### src/rtl/ili9341_pkg.sv
// Shared definitions for the ILI9341 framebuffer-to-panel streamer.
// Holds the panel command code, the streamer state encoding and the byte-cycle length helper.
package ili9341_pkg;

  localparam logic [7:0] CMD_MEMORY_WRITE = 8'h2C;

  typedef enum logic [2:0] {
    ST_IDLE  = 3'd0,
    ST_CMD   = 3'd1,
    ST_FETCH = 3'd2,
    ST_WAIT  = 3'd3,
    ST_HI    = 3'd4,
    ST_LO    = 3'd5,
    ST_FIN   = 3'd6
  } state_t;

  function automatic int byte_cycle_len(input int low_cycles, input int high_cycles);
    return low_cycles + high_cycles;
  endfunction

endpackage

### src/rtl/ili9341_byte_writer.sv
// 8080-bus byte strobe generator: while req is held, drives wr_n low then high and
// pulses ack in the last high-phase cycle so the caller can advance on the same edge.
module ili9341_byte_writer
  import ili9341_pkg::*;
#(
  parameter int WR_LOW_CYCLES  = 2,
  parameter int WR_HIGH_CYCLES = 2
) (
  input  logic       clk,
  input  logic       reset,
  input  logic       req,
  input  logic [7:0] wr_byte,
  input  logic       dc,
  output logic       wr_n,
  output logic [7:0] d,
  output logic       dc_out,
  output logic       ack
);

  localparam int BYTE_LEN = byte_cycle_len(WR_LOW_CYCLES, WR_HIGH_CYCLES);
  localparam int CNT_W    = $clog2(BYTE_LEN + 1);
  localparam logic [CNT_W-1:0] LAST_CNT = CNT_W'(BYTE_LEN - 1);
  localparam logic [CNT_W-1:0] LOW_END  = CNT_W'(WR_LOW_CYCLES);

  logic [CNT_W-1:0] cnt_q, cnt_d;

  always_ff @(posedge clk) begin
    if (reset) cnt_q <= '0;
    else       cnt_q <= cnt_d;
  end

  always_comb begin
    cnt_d = '0;
    ack   = 1'b0;
    if (req) begin
      if (cnt_q == LAST_CNT) ack = 1'b1;
      else                   cnt_d = cnt_q + 1'b1;
    end
  end

  // Bus is parked at d=0, dc=1, wr_n=1 whenever no byte is in flight.
  assign wr_n   = ~(req && (cnt_q < LOW_END));
  assign d      = req ? wr_byte : 8'h00;
  assign dc_out = req ? dc : 1'b1;

endmodule

### src/rtl/ili9341_pixel_streamer.sv
// Streams one frame from framebuffer BRAM port b to an ILI9341 over the 8080 8-bit bus:
// Memory Write command, then NUM_PIXELS RGB565 words high byte first, then a done pulse.
module ili9341_pixel_streamer
  import ili9341_pkg::*;
#(
  parameter int ADDR_W         = 10,
  parameter int DATA_W         = 16,
  parameter int NUM_PIXELS     = 1024,
  parameter int WR_LOW_CYCLES  = 2,
  parameter int WR_HIGH_CYCLES = 2
) (
  input  logic              clk,
  input  logic              reset,
  input  logic              start,
  output logic              busy,
  output logic              done,
  output logic              fb_en,
  output logic [ADDR_W-1:0] fb_addr,
  input  logic [DATA_W-1:0] fb_data,
  output logic              lcd_cs_n,
  output logic              lcd_dc,
  output logic              lcd_wr_n,
  output logic              lcd_rd_n,
  output logic [7:0]        lcd_d
);

  localparam logic [ADDR_W-1:0] LAST_IDX = ADDR_W'(NUM_PIXELS - 1);

  state_t            state_q, state_d;
  logic [ADDR_W-1:0] idx_q, idx_d;
  logic [DATA_W-1:0] pix_q, pix_d;
  logic              req, ack, dc_sel;
  logic [7:0]        wr_byte;

  always_ff @(posedge clk) begin
    if (reset) begin
      state_q <= ST_IDLE;
      idx_q   <= '0;
    end else begin
      state_q <= state_d;
      idx_q   <= idx_d;
    end
  end

  // Pixel holding register is pure data and carries no reset.
  always_ff @(posedge clk) begin
    pix_q <= pix_d;
  end

  always_comb begin
    state_d = state_q;
    idx_d   = idx_q;
    pix_d   = pix_q;
    unique case (state_q)
      ST_IDLE: if (start) begin
        state_d = ST_CMD;
        idx_d   = '0;
      end
      ST_CMD:   if (ack) state_d = ST_FETCH;
      ST_FETCH: state_d = ST_WAIT;
      ST_WAIT: begin
        pix_d   = fb_data;
        state_d = ST_HI;
      end
      ST_HI:    if (ack) state_d = ST_LO;
      ST_LO: if (ack) begin
        if (idx_q == LAST_IDX) state_d = ST_FIN;
        else begin
          idx_d   = idx_q + 1'b1;
          state_d = ST_FETCH;
        end
      end
      ST_FIN:   state_d = ST_IDLE;
      default:  state_d = ST_IDLE;
    endcase
  end

  always_comb begin
    req      = 1'b0;
    wr_byte  = 8'h00;
    dc_sel   = 1'b1;
    fb_en    = 1'b0;
    busy     = 1'b0;
    done     = 1'b0;
    lcd_cs_n = 1'b1;
    unique case (state_q)
      ST_CMD: begin
        req      = 1'b1;
        wr_byte  = CMD_MEMORY_WRITE;
        dc_sel   = 1'b0;
        busy     = 1'b1;
        lcd_cs_n = 1'b0;
      end
      ST_FETCH: begin
        fb_en    = 1'b1;
        busy     = 1'b1;
        lcd_cs_n = 1'b0;
      end
      ST_WAIT: begin
        busy     = 1'b1;
        lcd_cs_n = 1'b0;
      end
      ST_HI: begin
        req      = 1'b1;
        wr_byte  = pix_q[DATA_W-1 -: 8];
        busy     = 1'b1;
        lcd_cs_n = 1'b0;
      end
      ST_LO: begin
        req      = 1'b1;
        wr_byte  = pix_q[7:0];
        busy     = 1'b1;
        lcd_cs_n = 1'b0;
      end
      ST_FIN:  done = 1'b1;
      default: ;
    endcase
  end

  ili9341_byte_writer #(
    .WR_LOW_CYCLES (WR_LOW_CYCLES),
    .WR_HIGH_CYCLES(WR_HIGH_CYCLES)
  ) u_byte_writer (
    .clk    (clk),
    .reset  (reset),
    .req    (req),
    .wr_byte(wr_byte),
    .dc     (dc_sel),
    .wr_n   (lcd_wr_n),
    .d      (lcd_d),
    .dc_out (lcd_dc),
    .ack    (ack)
  );

  assign fb_addr  = idx_q;
  assign lcd_rd_n = 1'b1;

endmodule

### config.mk
export PLATFORM = ihp-sg13g2
export DESIGN_NAME = ili9341_pixel_streamer
export DESIGN_NICKNAME = d
export VERILOG_FILES = /design/src/rtl/ili9341_pkg.sv /design/src/rtl/ili9341_byte_writer.sv /design/src/rtl/ili9341_pixel_streamer.sv
export SDC_FILE = /design/constraint.sdc
export NUM_CORES = 1
export LEC_CHECK = 0
export ABC_AREA = 1
export BUFFER_PORTS_ARGS = -buffer_cell sg13g2_buf_2
export CAP_MARGIN = 30
export CORE_AREA = 20 20 98 101
export DETAILED_ROUTE_END_ITERATION = 10
export DIE_AREA = 0 0 118 121
export PLACE_DENSITY = 0.76
export SYNTH_ARGS = -nofsm -noshare
export SYNTH_HDL_FRONTEND = slang
export SYNTH_SLANG_ARGS = --single-unit
### constraint.sdc
create_clock -name clk -period 2.57 [get_ports clk]
set_clock_uncertainty 0.15 [all_clocks]
set_input_delay 0.514 -clock clk [delete_from_list [all_inputs] [get_ports clk]]
set_output_delay 0.514 -clock clk [all_outputs]
set_load 0.03 [all_outputs]
======== After elaboration in Yosys (flattened, before gate mapping) ========
Cells that the tools add are included.
operators by class
  $add $sub $neg .......................... 2
  order comparisons ....................... 1
  eq/ne operators ......................... 13
  multiplexer cells ....................... 21
  bitwise operators ....................... 2
  reductions and logical operators ........ 8
operators by type and width
  operator                 number
  $mux W10                 3
  $pmux W8 S3              1
  $pmux W10 S2             1
  $pmux W3 S6              1
  $mux W3                  5
  $add A10 B1 Y10 const B  1
  $eq A10 B10 Y1 const B   1
  $ne A2 B2 Y1 const B     5
  $eq A3 B2 Y1 const B     3
  $eq A3 B3 Y1 const B     3
  $mux W1                  9
  $mux W8                  1
  $reduce_and A4 Y1        2
  $reduce_or A3 Y1         2
  $reduce_or A5 Y1         1
  $add A3 B1 Y3 const B    1
  $eq A3 B1 Y1 const B     1
  $logic_not A3 Y1         1
  $lt A3 B2 Y1 const B     1
  $not A1 Y1               2
  $reduce_bool A2 Y1       1
  $logic_and A1 B1 Y1      1
word-level totals
  register bits after elaboration ......... 32
  bits of input ports ..................... 19
  output and inout port bits .............. 25
  logic and storage cells ................. 51

======== Longest topological paths before layout ========
Gate-level depths: netlist of the first run.
  depth in word-level cells ............... 6
  depth in mapped cells ................... 10
  depth with buffers taken out ............ 9

======== Cells and area by module ========
A second synthesis of the first run with hierarchy kept.
unflattened totals
  cells, all modules ...................... 224
  area, all modules ....................... 3215.1 sq um
modules (own cells, without submodules)
  module                  times used  cells an instance  area each (sq um)  seq. area each (sq um)
  ili9341_pixel_streamer  1           191                2815.9             1420.7
  ili9341_byte_writer     1           33                 399.2              147.0

======== Worst setup path after synthesis of the first run ========
Ideal clock, no wire load.
  path kind ............................... reg-to-output
  start ................................... register state_q[0]
  end ..................................... output port lcd_d[0]
  arrival time ............................ 0.821 ns
  data required time ...................... 1.906 ns
  path slack .............................. 1.085 ns
  stages on the path, launching flop included .. 4
  path buffers ............................ 0
  cell sequence ........................... dfrbpq_1 > nor2b_2 > nand2_2 > o21ai_1
on the way
  word-level cells in the longest chain between the ends .. 4
  elaborated cells between the ends (all ways) .. 7
  classes of those cells .................. eq/ne (3); mux (3); reduce/logical (1)
ends and longest elaborated chain
  element                                              line                          text
  start, declared                                      ili9341_pixel_streamer.sv:29  state_t state_q, state_d;
  start signal, assigned                               ili9341_pixel_streamer.sv:40  state_q <= state_d;
  $eq A3 B3 Y1 / $eq A3 B1 Y1 (equally long branches)  ili9341_pixel_streamer.sv:86  unique case (state_q)
  $reduce_or A3 Y1 (no line)                           --
  $mux W1                                              ili9341_pixel_streamer.sv:86
  $mux W8 *                                            ili9341_byte_writer.sv:43     assign d = req ? wr_byte : 8'h00;
  end, declared                                        ili9341_pixel_streamer.sv:24  output logic [7:0] lcd_d
Mark *: on every way between the ends. The rest lies on a longest branch, timed or not.

======== Worst setup path in the final report of the first run ========
  start ................................... register state_q[0]
  end ..................................... output port lcd_d[1]
Same word-level chain as after synthesis.

==> out/summary.json, run 1 <==
{
  "cts_max_path_buffers": 2,
  "p_total_mw": 1.73,
  "worstReg2RegStart": "fb_addr[1]",
  "hold_start": "u_byte_writer.cnt_q[0]",
  "clk_pin_slew_ns": 0.04,
  "die_height_um": 121,
  "final.setup.tns_ns": 0,
  "setup.reg_to_reg.worst_slack_ns": 0.79,
  "dieArea_um2": 14300,
  "syn-mean-instance-area_um2": 15.1,
  "fmax_ghz": 0.539,
  "worstReg2RegEnd": "fb_addr[1]",
  "drv_fanout": 0,
  "place.detailed.hpwl_mm": 4.30,
  "drt-pass1-iter-count": 4,
  "initial_antenna_violation_count": 0,
  "globalRouteTotalUtil": 0.0570,
  "die_width_um": 118,
  "timing.critical_path.required_ns": 1.91,
  "diodes": 0,
  "top_level_ports": 44,
  "status": "complete, no violations",
  "tapCellCount": 0,
  "ys_seq_area_frac": 0.521,
  "worst_hold_path.endpoint": "u_byte_writer.cnt_q[0]",
  "utilization": 0.636,
  "tritoncts_clock_tree": "built",
  "gpl_congestion": 0.514,
  "vdd_drop_max_uv": 6440,
  "clock_tree.htree_level_count": 3,
  "detailed_route_wl_mm": 5.34,
  "post_drt_wl_per_cell_um": 18.9,
  "cts_hold_buffers": 0,
  "drt_iter0_drc": 54,
  "report.final.hold_viol_count": 0,
  "cts-buffers-inserted": 9,
  "vias": 1409,
  "post_cts_resized": 0,
  "post_route_cells_drive_above_1_share": 0.205,
  "cts_num_sinks": 32,
  "layout-area-overhead-vs-synth_pct": 24.2,
  "criticalPathCategory": "reg2out",
  "worstRegToRegCells": 9,
  "worstPathArrival_ns": 1.19,
  "final_max_slew_viol_count": 0,
  "layout_min_cycle_time_ns": 1.85,
  "first_global_vias": 1505,
  "timing.critical_path.from_type": "flop",
  "grt_start_max_net_pins": 9,
  "worstPathMaxFanout": 7,
  "number_of_warnings_printed_during_yosys_synthesis": 1,
  "core-area_um2": 5880,
  "detail_route.drc_violations": 0,
  "cts_setup_buffers": 0,
  "grt_remaining_overflow": 0,
  "starting_utilization_of_the_core_area": 0.512,
  "leakage_nw": 150,
  "timing.critical_path.slowest_cell_delay_ns": 0.24,
  "critical_path.top_delay_family": "simple AND/OR/NAND/NOR gates",
  "number_of_setup_violations_in_the_final_report": 0,
  "rsz0062_at_grt": "no",
  "crit_chain": "nor2b_2 > nand2_2 > buf_1 > o21ai_1 > buf_2",
  "antenna_violation_net_count_after_detailed_routing": 0,
  "path_buf_inv": 2,
  "final.period_utilization": 0.721,
  "synth_cell_type_count": 23,
  "layout.cells.most_common": "sg13g2_buf_2",
  "synth_cells": 199,
  "timing.max_cap.violations": 0,
  "port_buffer_cells": 42,
  "layout.filler_cells": 319,
  "insertion_delay_ns": 0.22,
  "grt_pass1_wl_mm": 8.73,
  "num-nets-final": 304,
  "detail_route.vias_per_cell": 4.98,
  "rows": 20,
  "root_buffer": "sg13g2_buf_4",
  "hold_path_class": "reg2reg",
  "pwr_density_cell_nw_per_um2": 463,
  "netlist_area_um2": 3010,
  "layout.cells.most_common_list": "sg13g2_buf_2 (42), sg13g2_tiehi (33), sg13g2_dfrbpq_1 (32)",
  "worst_slew_pin_slew_ns": 0.271,
  "place_inst": 274,
  "max_slew_margin": 0.892,
  "stdcell_count": 283,
  "crit_path_top_delay_cell": "sg13g2_dfrbpq_1",
  "cp-end-kind": "output port",
  "hold_depth": 1,
  "synth.ff_latch_count": 32
}
## worst max path at each step
stage / from / end / cells after the start
global placement: fb_addr[1] / fb_addr[1] / 9
CTS: state_q[0] / lcd_d[1] / 5
global route: state_q[0] / lcd_d[1] / 5
floorplan: state_q[0] / lcd_d[0] / 3
finish: state_q[0] / lcd_d[1] / 5
detailed placement: fb_addr[0] / fb_addr[1] / 9
## stage by stage
| stage | hold WS, ns | worst slack (ns) | cell area [um2] |
|---|---|---|---|
| after detailed placement | 0.120 | 0.807 | 3610 |
| after global placement | 0.111 | 0.903 | 3610 |
| after floorplan | 0.0958 | 1.09 | 3240 |
| after CTS | 0.130 | 0.693 | 3740 |
| final | 0.130 | 0.716 | 3740 |
| after global routing | 0.155 | 0.572 | 3740 |
## worst register-to-register path, stage by stage (launching register included)
cell             delay, ns
sg13g2_dfrbpq_1       0.21
sg13g2_nand2_2        0.10
sg13g2_nor3_2         0.15
sg13g2_nand4_1        0.20
sg13g2_nor3_2         0.16
sg13g2_nand3_1        0.28
sg13g2_buf_1          0.17
sg13g2_nand2_2        0.09
sg13g2_nand2_1        0.06
sg13g2_a21oi_1        0.08
## routing by layer
layer,global-route usage,up-vias,wire (um)
Metal1,-,804,-
Metal2,0.147,591,2860
Metal3,0.0896,14,2420
Metal4,0,0,66
Metal5,0,-,0
## flip-flops by register name, indices dropped and copies added, names as in the netlist
signal               count
u_byte_writer.cnt_q      3
state_q                  3
fb_addr                 10
pix_q                   16
## report_power, final
group,switching [mW],internal [mW]
clock,0.110,0.128
combinational,0.339,0.200
sequential,0.0574,0.897
total,0.506,1.22
## area by class of cell
| type | count | area, um2 | share of cell area |
|---|---|---|---|
| tie | 33 | 240 | 0.0641 |
| multi-input combinational | 132 | 1220 | 0.326 |
| inverter | 29 | 158 | 0.0422 |
| clock buffer | 9 | 131 | 0.0350 |
| timing repair buffer | 48 | 425 | 0.114 |
| sequential | 32 | 1570 | 0.419 |
## cell usage after synthesis
library cell | number | area [um2]
sg13g2_o21ai_1 | 14 | 127
sg13g2_buf_1 | 3 | 21.8
sg13g2_buf_8 | 1 | 23.6
sg13g2_nand2_2 | 3 | 32.7
sg13g2_nand4_1 | 1 | 10.9
sg13g2_nor2b_2 | 1 | 12.7
sg13g2_inv_1 | 29 | 158
sg13g2_nor2b_1 | 4 | 36.3
sg13g2_nand2b_1 | 2 | 18.1
sg13g2_nor2_1 | 26 | 189
sg13g2_a21oi_1 | 17 | 154
sg13g2_nor3_2 | 3 | 49.0
sg13g2_and3_1 | 1 | 12.7
sg13g2_or2_1 | 1 | 9.07
sg13g2_nor3_1 | 9 | 81.6
sg13g2_nand3b_1 | 1 | 12.7
sg13g2_tiehi | 1 | 7.26
sg13g2_nand3_1 | 14 | 127
sg13g2_mux2_1 | 8 | 145
sg13g2_a22oi_1 | 1 | 10.8
sg13g2_dfrbpq_1 | 32 | 1570
sg13g2_nand2_1 | 26 | 189
sg13g2_buf_4 | 1 | 14.5
## logic make-up after synthesis
| group | Yosys count | share of synthesized area |
|---|---|---|
| AOI/OAI and AO/OA | 32 | 0.0970 |
| buffers and inverters | 34 | 0.0723 |
| DFF | 32 | 0.521 |
| muxes | 8 | 0.0482 |
| other | 1 | 0.00241 |
| and+or+nand+nor | 92 | 0.259 |
Power figures use the tool's default switching activity.
==> run 2, diff against run 1 <==
Clock period 2.57 ns to 1.8 ns, I/O delays scaled along.
==> run 2 against run 1 <==
  * Die area is the same
  * Worst setup slack lost 0.59 ns
  * Final cell count grew 1.1%
  * Critical path depth is the same
  * Highest routed layer unchanged
==> out/summary.json, run 2 (synthesized netlist as in run 1, its figures left out) <==
{
  "post_drt_wl_per_cell": {"value": 19.2, "unit": "um", "change": "+1.9%"},
  "timing.max_cap.violations": {"value": 0, "change": "unchanged"},
  "cts_num_sinks": {"value": 32, "change": "unchanged"},
  "max_slew_margin": {"value": 0.914, "change": "+0.0219"},
  "worstReg2RegStart": "fb_addr[1]",
  "gpl_congestion": {"value": 0.512, "change": "-0.35%"},
  "leakage": {"value": 146, "unit": "nW", "change": "-2.6%"},
  "drv_fanout": {"value": 0, "change": "unchanged"},
  "grt_start_max_net_pins": {"value": 9, "change": "unchanged"},
  "cts_max_path_buffers": {"value": 2, "change": "unchanged"},
  "rsz0062_at_grt": "no",
  "final.setup.tns": {"value": 0, "unit": "ns", "change": "unchanged"},
  "drt-pass1-iter-count": {"value": 4, "change": "unchanged"},
  "place.detailed.hpwl": {"value": 4.43, "unit": "mm", "change": "+2.9%"},
  "final.period_utilization": 0.929,
  "insertion_delay": {"value": 0.22, "unit": "ns", "change": "about the same"},
  "hold_path_class": "reg2reg",
  "sequential_cell_area": {"value": 1570, "unit": "um2", "change": "unchanged"},
  "clk_pin_slew": {"value": 0.04, "unit": "ns", "change": "about the same"},
  "die_width": {"value": 118, "unit": "um", "change": "unchanged"},
  "grt_pass1_wl": {"value": 8.75, "unit": "mm", "change": "+0.17%"},
  "detail_route.drc_violations": {"value": 0, "change": "unchanged"},
  "fmax_ghz": 0.598,
  "dieArea": {"value": 14300, "unit": "um2", "change": "unchanged"},
  "vdd_drop_max": {"value": 5750, "unit": "uV", "change": "-11%"},
  "worstPathMaxFanout": {"value": 7, "change": "unchanged"},
  "hold_start": "u_byte_writer.cnt_q[0]",
  "tritoncts_clock_tree": "built",
  "metal3RoutedLength": {"value": 2.42, "unit": "mm", "change": "-0.12%"},
  "worstPathArrival": {"value": 1.16, "unit": "ns", "change": "-0.03 ns"},
  "port_buffer_cells": {"value": 42, "change": "unchanged"},
  "core-area": {"value": 5880, "unit": "um2", "change": "unchanged"},
  "drt-metal2-wl": {"value": 3.05, "unit": "mm", "change": "+6.7%"},
  "cts_hold_buffers": {"value": 0, "change": "unchanged"},
  "initial_antenna_violation_count": {"value": 0, "change": "unchanged"},
  "timing.critical_path.from_type": "flop",
  "drt_iter0_drc": {"value": 54, "change": "unchanged"},
  "grt_remaining_overflow": {"value": 0, "change": "unchanged"},
  "critical_path.top_delay_family": "simple AND/OR/NAND/NOR gates",
  "launch_point_of_the_worst_path": "state_q[0]",
  "report.final.hold_viol_count": {"value": 0, "change": "unchanged"},
  "number_of_setup_violations_in_the_final_report": {"value": 0, "change": "unchanged"},
  "worst_slew_pin_slew": {"value": 0.216, "unit": "ns", "change": "-0.0549 ns"},
  "layout-area-overhead-vs-synth_pct": 25.0,
  "final.hold.worst_slack": {"value": 0.124, "unit": "ns", "change": "-0.00606 ns"},
  "rows": {"value": 20, "change": "unchanged"},
  "layout.cells.most_common": "sg13g2_buf_2",
  "clock_tree.htree_level_count": {"value": 3, "change": "unchanged"},
  "cp-end-kind": "output port",
  "detailed_route_wl": {"value": 5.50, "unit": "mm", "change": "+3.0%"},
  "criticalPathCategory": "reg2out",
  "cts-buffers-inserted": {"value": 9, "change": "unchanged"},
  "final_max_slew_viol_count": {"value": 0, "change": "unchanged"},
  "globalRouteTotalUtil": {"value": 0.0571, "change": "+0.0000727"},
  "largest_register_ffs": {"value": 16, "change": "unchanged"},
  "dr_wl_metal4": {"value": 35, "unit": "um", "change": "-47%"},
  "combined_area_of_the_multi_input_logic_cells": {"value": 1220, "unit": "um2", "change": "+0.30%"},
  "num-nets-final": {"value": 307, "change": "+0.99%"},
  "layout.filler_cells": {"value": 328, "change": "+2.8%"},
  "path_buf_inv": {"value": 2, "change": "unchanged"},
  "timing.critical_path.slowest_cell_delay": {"value": 0.24, "unit": "ns", "change": "about the same"},
  "layout.cells.most_common_list": "sg13g2_buf_2 (42), sg13g2_tiehi (33), sg13g2_dfrbpq_1 (32)",
  "die_height": {"value": 121, "unit": "um", "change": "unchanged"},
  "status": "complete, no violations",
  "layout_min_cycle_time_ns": 1.67,
  "timing.critical_path.required": {"value": 1.29, "unit": "ns", "change": "-0.62 ns"},
  "tapCellCount": {"value": 0, "change": "unchanged"},
  "crit_chain": "nor2b_2 > nand2_2 > buf_1 > o21ai_1 > buf_2",
  "antenna_violation_net_count_after_detailed_routing": {"value": 0, "change": "unchanged"},
  "top_register": "pix_q",
  "first_global_vias": {"value": 1489, "change": "-1.1%"},
  "diodes": {"value": 0, "change": "unchanged"},
  "detail_route.vias_per_cell": {"value": 4.98, "change": "about the same"},
  "root_buffer": "sg13g2_buf_4",
  "crit_path_top_delay_cell": "sg13g2_dfrbpq_1",
  "maxUsedRoutingLayer": "Metal4",
  "vias": {"value": 1424, "change": "+1.1%"},
  "post_route_cells_drive_above_1_share": {"value": 0.206, "change": "+0.00135"},
  "starting_utilization_of_the_core_area": {"value": 0.512, "change": "unchanged"},
  "top_level_ports": {"value": 44, "change": "unchanged"},
  "pwr_density_cell": {"value": 659, "unit": "nW/um2", "change": "+42%"}
}
==> run 2: changes by cell type in the layout (fill, tap and decap cells not counted) <==
| cell | previous run | this run |
|---|---|---|
| sg13g2_buf_1 | 6 | 9 |
| sg13g2_nand2_1 | 26 | 25 |
| sg13g2_nand2_2 | 3 | 4 |
==> run 2: power breakdown <==
group / switching (mW) / total, mW / internal [mW]
sequential: 0.0838 / 1.36 / 1.28
combinational: 0.491 / 0.781 / 0.290
clock: 0.154 / 0.336 / 0.182
total: 0.729 / 2.48 / 1.75
==> run 2: metrics by stage <==
stage | power, mW | cell area [um2] | util | instances | setup slack (ns)
after CTS | 2.50 | 3750 | 0.638 | 285 | 0.0909
after global placement | 2.14 | 3620 | 0.616 | 276 | 0.324
after detailed placement | 2.16 | 3620 | 0.616 | 276 | 0.257
after global routing | 2.63 | 3760 | 0.640 | 286 | 0.0106
final | 2.48 | 3760 | 0.640 | 286 | 0.128
after floorplan | 1.92 | 3240 | - | 231 | 0.336
==> run 2: cell type report <==
class	instances	area share
Clock buffer	9	0.0347
Sequential cell	32	0.417
Inverter	29	0.0419
Multi-Input combinational cell	132	0.324
Tie cell	33	0.0636
Timing Repair Buffer	51	0.119
==> run 2: repair_timing <==
| action | 4_1_cts | 5_1_grt |
|---|---|---|
| resized for setup | 0 | 1 |
| setup buffers | 0 | 1 |
| setup endpoints to repair | 0 | 5 |
==> run 2: worst register-to-register path, delay by kind of cell (launching register included) <==
family        cells  stage delay [ns]
buf+inv           1             0.14
flops             1             0.22
simple gates      8             0.94
==> run 2: path summary, 6_finish.rpt <==
check        depth (start not counted)  slack, ns                endpoint
max                                  5       0.13                lcd_d[1]
min reg2reg                          1       0.12  u_byte_writer.cnt_q[0]
min                                  1       0.12  u_byte_writer.cnt_q[0]
max reg2reg                          9       0.22              fb_addr[4]
==> run 2: routing by layer <==
layer / GRT usage / up-vias
Metal1: - / 810
Metal4: 0 / 0
Metal2: 0.148 / 599
Metal3: 0.0886 / 15
Metal5: 0 / -
